==> config.mk <==
export PLATFORM = ihp-sg13g2
export DESIGN_NAME = half_period_toggle_ctrl
export DESIGN_NICKNAME = d
export VERILOG_FILES = /design/src/rtl/half_period_toggle_ctrl.sv
export SDC_FILE = /design/constraint.sdc
export NUM_CORES = 1
export LEC_CHECK = 0
export BUFFER_PORTS_ARGS = -buffer_cell sg13g2_buf_2
export CAP_MARGIN = 20
export CORE_AREA = 35 35 152 144
export DETAILED_ROUTE_END_ITERATION = 10
export DIE_AREA = 0 0 187 179
export HOLD_SLACK_MARGIN = 0.06
export PLACE_DENSITY_LB_ADDON = 0.05
export SETUP_SLACK_MARGIN = 0.4
export SLEW_MARGIN = 15
export SYNTH_ARGS = -nofsm -noshare
export SYNTH_HDL_FRONTEND = slang
export SYNTH_SLANG_ARGS = --single-unit
==> constraint.sdc <==
create_clock -name clk -period 1.9 [get_ports clk]
set_input_delay 0.19 -clock clk [delete_from_list [all_inputs] [get_ports clk]]
set_output_delay 0.19 -clock clk [all_outputs]
set_load 0.02 [all_outputs]
==> src/rtl/half_period_toggle_ctrl.sv <==
// Burst/continuous square-wave generator: each output level lasts hp_reg cycles, first rise hp cycles after start.
// Config is accepted only in IDLE (cfg_ready); stop ends the run on the next low level so the final period is never truncated.
module half_period_toggle_ctrl #(
   parameter int CNT_W   = 16,
   parameter int BURST_W = 8
) (
   input  logic               clk,
   input  logic               rst,
   input  logic               cfg_valid,
   output logic               cfg_ready,
   input  logic [CNT_W-1:0]   cfg_half_period,
   input  logic [BURST_W-1:0] cfg_burst,
   input  logic               start,
   input  logic               stop,
   output logic               tog_out,
   output logic               busy,
   output logic               done
);

   typedef enum logic [1:0] {
      ST_IDLE  = 2'd0,
      ST_RUN   = 2'd1,
      ST_DRAIN = 2'd2
   } state_t;

   state_t             r_state;
   state_t             w_state_nxt;
   logic [CNT_W-1:0]   r_cnt;
   logic [CNT_W-1:0]   r_hp;
   logic [CNT_W-1:0]   w_hp_new;
   logic [CNT_W-1:0]   w_hp_sel;
   logic [BURST_W-1:0] r_burst;
   logic [BURST_W-1:0] r_pcnt;
   logic [BURST_W-1:0] w_pcnt_inc;
   logic               r_tog;
   logic               r_done;
   logic               w_cfg_acc;
   logic               w_start;
   logic               w_tick;
   logic               w_fall;
   logic               w_burst_end;
   logic               w_finish;

   assign w_cfg_acc   = cfg_valid && (r_state == ST_IDLE);
   assign w_start     = start && (r_state == ST_IDLE);
   // A zero half-period is clamped to 1 so the counter reload never underflows.
   assign w_hp_new    = (cfg_half_period == '0) ? CNT_W'(1) : cfg_half_period;
   assign w_hp_sel    = w_cfg_acc ? w_hp_new : r_hp;
   assign w_tick      = (r_state != ST_IDLE) && (r_cnt == '0);
   assign w_fall      = w_tick && r_tog;
   assign w_pcnt_inc  = r_pcnt + BURST_W'(1);
   assign w_burst_end = w_fall && (r_burst != '0) && (w_pcnt_inc == r_burst);

   always_ff @(posedge clk) begin
      if (rst) begin
         r_state <= ST_IDLE;
      end else begin
         r_state <= w_state_nxt;
      end
   end

   always_comb begin
      w_state_nxt = r_state;
      w_finish    = 1'b0;
      case (r_state)
         ST_IDLE: begin
            if (start) begin
               w_state_nxt = ST_RUN;
            end
         end
         ST_RUN: begin
            // A stop landing on a falling edge or a low level completes the run immediately.
            if (w_burst_end || (w_fall && stop) || (stop && !r_tog)) begin
               w_state_nxt = ST_IDLE;
               w_finish    = 1'b1;
            end else if (stop) begin
               w_state_nxt = ST_DRAIN;
            end
         end
         ST_DRAIN: begin
            if (w_fall) begin
               w_state_nxt = ST_IDLE;
               w_finish    = 1'b1;
            end
         end
         default: begin
            w_state_nxt = ST_IDLE;
         end
      endcase
   end

   always_ff @(posedge clk) begin
      if (rst) begin
         r_cnt   <= '0;
         r_hp    <= CNT_W'(1);
         r_burst <= '0;
         r_pcnt  <= '0;
         r_tog   <= 1'b0;
         r_done  <= 1'b0;
      end else begin
         r_done <= w_finish;
         if (w_cfg_acc) begin
            r_hp    <= w_hp_new;
            r_burst <= cfg_burst;
         end
         if (w_start) begin
            r_cnt  <= w_hp_sel - CNT_W'(1);
            r_tog  <= 1'b0;
            r_pcnt <= '0;
         end else if (w_finish) begin
            r_cnt <= '0;
            r_tog <= 1'b0;
         end else if (r_state != ST_IDLE) begin
            if (w_tick) begin
               r_tog <= ~r_tog;
               r_cnt <= r_hp - CNT_W'(1);
               if (r_tog) begin
                  r_pcnt <= w_pcnt_inc;
               end
            end else begin
               r_cnt <= r_cnt - CNT_W'(1);
            end
         end
      end
   end

   always_comb begin
      cfg_ready = (r_state == ST_IDLE);
      busy      = (r_state != ST_IDLE);
      tog_out   = r_tog;
      done      = r_done;
   end

endmodule

==> impl_results.md, run 1 <==
- Hold_sp: cfg_burst[2]
- Netlist cell types: 40
- Worst setup margin: 0.249 ns
- Final net count: between 700 and 800
- Post-Route Skew: 0.00879 ns
- TritonRoute pass-1 iters: 4
- Post-synthesis sequential area ratio: 34.0%
- Post-Layout Cell Count: 708
- DIE WIDTH: 187 um
- Rows: 28
- Final TNS setup: 0 ns
- Commonest non-fill, non-tap cells in the layout: 79 x buf_1, 67 x a21oi_1, 65 x nand2_1
- Worst r2r path cells: 10
- Post-Route Utilization: 71.0%
- Fraction of layout cells with a size suffix above 1: 16.4%
- Well tap count: 0
- Setup crit end kind: flip-flop
- CTS Root Cell: buf_4
- Worst slack, placed: approximately 0.077 ns
- Wire length on Metal2: approximately 8.0 mm
- IO Port Bufs: 32
- Most common cell after layout, fill and taps aside: buf_1
- Vias in the first global route: around 4400
- R2R Path Start: r_pcnt[1]
- DRC: 0
- Highest metal used: Metal5
- Initial Util: 60.7%
- Status: completed
- Final count of hold timing violations: 0
- Overflow left after global routing: 0
- # clock sinks: between 50 and 60
- Area Growth Syn to Fin: 17.1%
- Startpoint Class: flip-flop
- Synth area leader: dfrbpq_1
- Net switching share of the total power: between 20% and 30%
- HP Class: primary input to flip-flop
- R2R Setup Slk: 0.25 ns
- Reg clk slew, reported paths: 0.05 ns
- Avg Inst Size Synth: 13.4 um^2
- Seq cells post-synth: 52
- Setup CP Type: flip-flop to flip-flop
- Clock buffer depth: 2
- Yosys top cell area share: 34.0%
- Detail Route Antenna Nets: 0
- Worst-margin pin slew: between 0.2 and 0.3 ns
- DP HPWL: 13.1 mm
- Fill cells: around 660
- Largest net degree at the start of global routing: 9
- IO Count: 33
- # setup viols final: 0
- Initial DRC Count: 299
- Switch Pwr: 645 uW
- CTS tree: built
- Max-cap violations: 0
- Metal3 WL: 8.68 mm
- Warnings, synthesis: 1
- Mapped cell area: 7490 um^2
- Routed wire length per instance: 25.3 um
- Clock Latency Late Sink: 0.24 ns
- Worst endpoint required time: 2.01 ns
- Final worst path period share: about 87%
- Area of the core: 12300 um^2
- First-pass GRT wire length: 27.3 mm
- Pwr dens: 301 nW/um^2
- Hold-fix buffers, CTS: 0
- Crit path DAT: 1.76 ns
- RSZ-0062 raised after global routing: true
- Diodes inserted: 0
- Max frequency: 606 MHz
- GP Congestion: 0.509
- Total track usage: 7.05%
- Clock network fraction of total power: 16.4%
- Pwr Total: 2.64 mW
- Combinational fraction of design power: 21.7%
- Crit Reg-Reg Endpoint: r_pcnt[0]
- Internal: approximately 2.0 mW
- H-tree depth: 3
- Placed insts: 639
- Max-fanout violation count: 0
- Worst VDD drop: around 8500 uV
- Predominant post-synthesis flop cell: dfrbpq_1
- Critical Path Fanout Max: 4
- Die ar.: 33500 um^2
- Vias/cell: between 6 and 7
- Metal4 WL: 1.21 mm
- Clock buffer count from CTS: 9
- WHS Endpoint: r_burst[2]
- Leakage: 258 nW
- Flop pwr share: 62.0%
- Top post-synthesis cells by area: dfrbpq_1 34%, a21oi_1 8.7%, nand2_1 6.6%, o21ai_1 6.3%, nor2_1 4.3%
- Die Y: around 180 um
- Tmin final: 1.65 ns
- Final WL: between 15 and 20 mm
- Cells after Synth: roughly 560
- Via count: 4515
- Max-Slew Margin vs Limit: ~89%
- Worst hold path cell count: 3
- Final Max Slew Viols: 0
- Initial antenna violation count: 0
-- worst max path at each step --
stage	from	end
after floorplan	r_pcnt[1]	r_pcnt[4]
after global placement	r_pcnt[1]	r_cnt[6]
after detailed placement	r_pcnt[1]	r_cnt[6]
after CTS	r_cnt[3]	r_pcnt[4]
after global routing	r_pcnt[4]	r_pcnt[1]
final	r_pcnt[1]	r_pcnt[0]
-- cell usage after synthesis (12+ instances only) --
master,count
a21oi_1,72
nand2_1,68
dfrbpq_1,52
o21ai_1,52
nor2_1,44
buf_1,31
nand3_1,23
inv_1,19
nor3_1,18
and2_1,17
xnor2_1,15
nand4_1,12
-- kinds of logic after synthesis --
| kind of cell | after synthesis | synth area share (%) |
|---|---|---|
| flip-flops | 52 | 34.0 |
| XOR/XNOR | 25 | 4.85 |
| AND/OR/NAND/NOR | 251 | 30.2 |
| buffers and inverters | 65 | 7.88 |
| AO/OA/AOI/OAI | 152 | 19.7 |
| other | 1 | 0.0969 |
| multiplexers | 13 | 3.22 |
-- worst max-delay path: stages, from the launching register on --
cell	delay [ns]
dfrbpq_2	0.21
and3_2	0.16
and4_2	0.19
mux2_2	0.19
a221oi_1	0.20
a21o_2	0.17
buf_1	0.08
a21oi_2	0.07
buf_2	0.10
xnor2_1	0.09
nor2_1	0.07
-- sequential cells by signal (all words and copies together), names as in the netlist --
signal,count
r_state,2
done,1
r_hp,16
r_cnt,16
tog_out,1
r_burst,8
r_pcnt,8
-- layout make-up --
type	instances	area [um^2]	area share [%]
clock inverters	4	21.8	0.248
clock buffers	9	131	1.49
tie cells	52	377	4.30
inverters	19	107	1.22
flip-flops and latches	52	2580	29.4
repair buffers	131	1100	12.5
multi-input cells	441	4460	50.9
-- what timing repair did --
item,CTS,global route
gates resized for setup,33,17
setup buffers,40,16
pin swaps,22,21
setup endpoints to repair,27,27
-- layer usage --
metal	vias to the layer above	track usage, %
Metal5	-	0
Metal4	6	0.119
Metal3	240	12.7
Metal2	2042	15.6
Metal1	2227	-
-- power groups by stage --
stage	Clock, mW	Sequential [mW]	Combinational (mW)
after detailed placement	0	1.65	0.492
final	0.432	1.64	0.573
after global routing	0.484	1.64	0.623
after CTS	0.451	1.63	0.533
after global placement	0	1.65	0.482
after floorplan	0	1.61	0.401
-- stage by stage --
stage	cell area [um^2]	hold WS, ns
after global routing	8770	0.103
after CTS	8580	0.109
after floorplan	7910	0.295
after global placement	8010	0.317
after detailed placement	8010	0.320
final	8770	0.124
No activity file was read; power rests on OpenSTA's default activity.
==> run 2: changes to the inputs <==
- clock period: 1.9 -> 1.7 ns (I/O delays scaled with it)
==> run 2 against run 1 <==
Net effect: critical path depth fell by 2; clock skew about the same; design area is 0.60% lower; power up 11%; combinational power up 11%; global-route usage is 0.23 points lower; sequential power is 11% higher; non-clock buffer count decreased by 3; die area is the same; first-iteration DRC count decreased by 18%; worst setup slack lost 0.15 ns; final cell count down 0.42%.
==> impl_results.md, run 2 (synthesized netlist as in run 1, its figures left out) <==
- Post-Route Skew: 0.00874 ns
- Routed wire length per instance: 24.4 um
- Initial DRC Count: 245
- Design Area, Final: 8720 um^2
- Pwr dens: 337 nW/um^2
- H-tree depth: 3
- R2R Path Start: r_cnt[1]
- First-pass GRT wire length: 26.6 mm
- Tmin final: approximately 1.6 ns
- Placed insts: 658
- Commonest non-fill, non-tap cells in the layout: 79 x buf_1, 66 x a21oi_1, 64 x nand2_1
- TritonRoute pass-1 iters: 5
- Post-Layout Cell Count: 705
- Detail Route Antenna Nets: 0
- Critical Path Fanout Max: 8
- Clock buffer depth: 2
- # setup viols final: 0
- Clock Latency Late Sink: approximately 0.24 ns
- Final Max Slew Viols: 0
- Clock buffer count from CTS: 9
- Final worst path period share: 93.9%
- DP HPWL: 13.3 mm
- Slowest stage cell, crit path: nor4_2
- Area of the core: 12300 um^2
- Post-Route Utilization: 70.6%
- Final TNS setup: 0 ns
- Pwr Total: around 2.9 mW
- # clock sinks: 52
- Diodes inserted: 0
- Startpoint Class: flip-flop
- Fill cells: about 650
- Crit path DAT: 1.73 ns
- R2R Setup Slk: 0.10 ns
- HP Class: primary input to flip-flop
- Setup CP Type: flip-flop to flip-flop
- Worst-margin pin slew: between 0.2 and 0.3 ns
- IO Count: 33
- Final count of hold timing violations: 0
- Well tap count: 0
- GP Congestion: 0.509
- Final WL: 17.2 mm
- Vias/cell: 6.16
- RSZ-0062 raised after global routing: true
- Reg clk slew, reported paths: 0.05 ns
- Worst r2r path cells: 8
- Most common cell after layout, fill and taps aside: buf_1
- Die Y: 179 um
- WHS Endpoint: r_cnt[12]
- DIE WIDTH: 187 um
- Vias in the first global route: around 4300
- Worst VDD drop: between 7000 and 8000 uV
- Setup crit end kind: flip-flop
- Crit Reg-Reg Endpoint: r_pcnt[4]
- Fraction of layout cells with a size suffix above 1: ~15%
- Slowest stage delay, CP: between 0.2 and 0.25 ns
- Final net count: between 700 and 800
- CTS Root Cell: buf_4
- CTS tree: built
- Max-fanout violation count: 0
- Hold_sp: rst
- Via count: 4341
- Post-DP Area: 8150 um^2
- Rows: 28
- DRC: 0
- Worst hold path cell count: 2
- Initial Util: 60.7%
- Hold-fix buffers, CTS: 0
- Max-cap violations: 0
- Status: completed
- Area Growth Syn to Fin: 16.4%
- Crit path cell chain: nor4_2 -> and2_1 -> nand4_1 -> buf_2 -> or2_2 -> a21o_2 -> nor3_2 -> mux2_1
- Die ar.: between 30000 and 40000 um^2
- Largest net degree at the start of global routing: 9
- Leakage: approximately 260 nW
- Worst endpoint required time: about 1.8 ns
- Overflow left after global routing: 0
- Initial antenna violation count: 0
- Top flop regs: r_cnt: 16 flops, r_hp: 16 flops
- Total track usage: 6.81%
- Max-Slew Margin vs Limit: 88.2%
- Max frequency: between 600 and 700 MHz
- IO Port Bufs: 32
==> run 2: worst max-delay path by stage <==
stage | from | end | cells after the start
final | r_cnt[1] | r_pcnt[4] | 8
after global routing | r_pcnt[0] | r_pcnt[3] | 8
after CTS | r_pcnt[2] | r_pcnt[4] | 9
after detailed placement | r_pcnt[2] | r_cnt[5] | 9
after global placement | r_cnt[13] | r_pcnt[5] | 8
after floorplan | r_pcnt[1] | r_pcnt[4] | 11
==> run 2: where the power goes <==
group | internal (mW) | total (mW) | switching, mW
sequential | 1.75 | 1.82 | 0.0657
combinational | 0.266 | 0.636 | 0.370
clock | 0.203 | 0.486 | 0.283
==> run 2: cell type report <==
class | count | area, um^2 | area share [%]
Inverter | 19 | 111 | 1.27
Clock buffer | 9 | 131 | 1.50
Sequential cell | 52 | 2560 | 29.4
Clock inverter | 4 | 21.8 | 0.250
Multi-Input combinational cell | 441 | 4470 | 51.3
Tie cell | 52 | 377 | 4.33
Timing Repair Buffer | 128 | 1050 | 12.0
==> run 2: metal layers <==
layer	up-vias	track usage (%)	routed length [um]
Metal5	-	0	26
Metal3	171	12.3	8510
Metal2	1942	15.0	7820
Metal4	4	0.133	825
Metal1	2224	-	-
==> run 2: worst max-delay path: cells and delay by family, from the launching register on <==
| kind | cells | cell delay, ns |
|---|---|---|
| and+or+nand+nor | 5 | 0.80 |
| muxes | 1 | 0.18 |
| AOI/OAI and AO/OA | 1 | 0.20 |
| DFF | 1 | 0.20 |
| buffers and inverters | 1 | 0.12 |
==> run 2: repair_timing <==
action,4_1_cts,5_1_grt
resized for setup,26,18
setup endpoints to repair,38,37
setup buffers,22,12
pin swaps,18,14
==> run 2: metrics by stage <==
step                hold slack (ns)  worst slack, ns
floorplan                     0.276           0.0720
global placement              0.316           0.0843
detailed placement            0.328           0.0337
CTS                          0.0894            0.110
global route                 0.0753           0.0280
finish                       0.0959            0.104
==> run 3: changes to the inputs <==
- ABC_CLOCK_PERIOD_IN_PS: not set -> 1700
- CTS_BUF_LIST: not set -> sg13g2_buf_16
- PLACE_DENSITY: not set -> 0.88
- PLACE_DENSITY_LB_ADDON: 0.05 -> not set
==> run 3 against run 2 <==
Net effect: core utilization grew 2.7 points; first-iteration DRC count increased by 63%; critical path depth up 2; hold slack gained 0.083 ns; routed wire length grew 6.2%; clock-buffer cell count is the same; critical endpoint is now r_cnt[3].
==> impl_results.md, run 3 (synthesized netlist as in run 1, its figures left out) <==
- Die Y: 179 um
- Internal: 2.83 mW
- Slowest stage delay, CP: 0.23 ns
- Worst endpoint required time: between 1.5 and 2 ns
- Commonest non-fill, non-tap cells in the layout: 76 x buf_1, 65 x a21oi_1, 64 x nand2_1
- Largest net degree at the start of global routing: 9
- Clock buffer count from CTS: 9
- Reg clk slew, reported paths: 0.02 ns
- Clock network fraction of total power: 31.5%
- Max frequency: around 610 MHz
- Total track usage: 6.80%
- Vias in the first global route: 4337
- Pwr dens: between 400 and 500 nW/um^2
- Crit path max-delay family: simple AND/OR/NAND/NOR gates
- Metal3 WL: 8.03 mm
- Leakage: 268 nW
- CP bufs+invs: 2
- Initial DRC Count: 400
- Area of the core: 12300 um^2
- RSZ-0062 raised after global routing: true
- Setup crit end kind: flip-flop
- TritonRoute pass-1 iters: 4
- Initial Util: around 61%
- Final net count: 736
- Crit path cell chain: nor4_2 -> nand4_1 -> buf_2 -> or2_2 -> buf_1 -> nor2_1 -> o21ai_1 -> nand3_1 -> nand2_2 -> a21oi_2
- Post-Route Skew: roughly 0.0019 ns
- Clock Latency Late Sink: between 0.15 and 0.2 ns
- # setup viols final: 0
- Via count: 4760
- DIE WIDTH: 187 um
- Max-Slew Margin vs Limit: 87.3%
- Combinational fraction of design power: between 10% and 20%
- Post-Layout Cell Count: 709
- Post-DP Area: between 8000 and 9000 um^2
- Slowest stage cell, crit path: nor4_2
- Most common cell after layout, fill and taps aside: buf_1
- Die ar.: 33500 um^2
- HP Class: primary input to flip-flop
- Routed wire length per instance: 25.7 um
- Status: completed
- GP Congestion: a little over 0.5
- Diodes inserted: 0
- IO Port Bufs: 32
- Net switching share of the total power: 23.0%
- DRC: 0
- Area Growth Syn to Fin: 20.9%
- Post-Route Utilization: between 70% and 80%
- Final Max Slew Viols: 0
- Crit path DAT: roughly 1.7 ns
- Switch Pwr: 847 uW
- Design Area, Final: 9050 um^2
- # clock sinks: 52
- Startpoint Class: flip-flop
- Flop pwr share: 49.8%
- Metal4 WL: 1.71 mm
- Final WL: 18.2 mm
- Max-cap violations: 0
- Initial antenna violation count: 0
- Max-fanout violation count: 0
- Top flop regs: r_cnt: 16 flops, r_hp: 16 flops
- First-pass GRT wire length: 27.0 mm
- Clock buffer depth: 2
- Placed insts: 652
- Worst slack, placed: 0.00451 ns
- Setup CP Type: flip-flop to flip-flop
- Tmin final: 1.64 ns
- CTS tree: built
- Pwr Total: 3.68 mW
- Rows: 28
- Wire length on Metal2: ~8.5 mm
- Final worst path period share: 96.5%
- R2R Setup Slk: around 0.06 ns
- DP HPWL: 13.0 mm
- Final count of hold timing violations: 0
- Worst-margin pin slew: 0.319 ns
- Well tap count: 0
- Worst setup margin: 0.0598 ns
- Vias/cell: 6.71
- Worst VDD drop: 6040 uV
- H-tree depth: 3
- Critical Path Fanout Max: 5
- CTS Root Cell: buf_16
- IO Count: 33
- Overflow left after global routing: 0
- Fraction of layout cells with a size suffix above 1: 16.5%
- Detail Route Antenna Nets: 0
## run 3: routing by layer
metal | vias up | GRT usage [%] | share of wire [%]
Metal5 | - | 0 | 0.24
Metal4 | 8 | 0.292 | 9.4
Metal3 | 361 | 11.3 | 44
Metal2 | 2157 | 16.1 | 46
Metal1 | 2234 | - | -
## run 3: timing repair
| action | CTS | global route |
|---|---|---|
| setup buffers | 23 | 21 |
| resized for setup | 30 | 20 |
| hold endpoints to repair | 0 | 0 |
| endpoints found under the setup margin | 39 | 36 |
| pin swaps | 19 | 23 |
| hold buffers | 0 | 0 |
| cloned | 0 | 0 |
## run 3: metrics by stage
step / setup TNS (ns) / hold WS [ns]
after floorplan: 0 / 0.276
after global placement: 0 / 0.322
after detailed placement: 0 / 0.331
after CTS: 0 / 0.164
after global routing: -0.128 / 0.175
final: 0 / 0.179
## run 3: worst register-to-register path: stages (launching register included)
cell      delay [ns]
dfrbpq_2        0.20
nor4_2          0.23
nand4_1         0.20
buf_2           0.14
or2_2           0.18
buf_1           0.13
nor2_1          0.13
o21ai_1         0.09
nand3_1         0.08
nand2_2         0.07
a21oi_2         0.06
## run 3: final timing paths
check / startpoint / to / depth (start not counted)
setup / recovery: r_cnt[13] / r_cnt[3] / 10
hold / removal: cfg_burst[2] / r_burst[2] / 3
setup reg to reg: r_cnt[13] / r_cnt[3] / 10
hold reg to reg: r_burst[7] / r_burst[7] / 2
## run 3: layout make-up
cell class | count | area, um^2
multi-input combinational | 441 | 4470
fill | 533 | 3290
sequential | 52 | 2570
timing repair buffer | 132 | 1100
clock buffer | 9 | 408
tie | 52 | 377
inverter | 19 | 105
clock inverter | 4 | 21.8
## run 3: power groups by stage
stage          Combinational (mW)  Clock, mW  Sequential (mW)
2_1_floorplan               0.451          0             1.81
3_3_place_gp                0.539          0             1.83
3_5_place_dp                0.560          0             1.84
4_1_cts                     0.606       1.17             1.83
5_1_grt                     0.736       1.21             1.84
6_report                    0.685       1.16             1.83
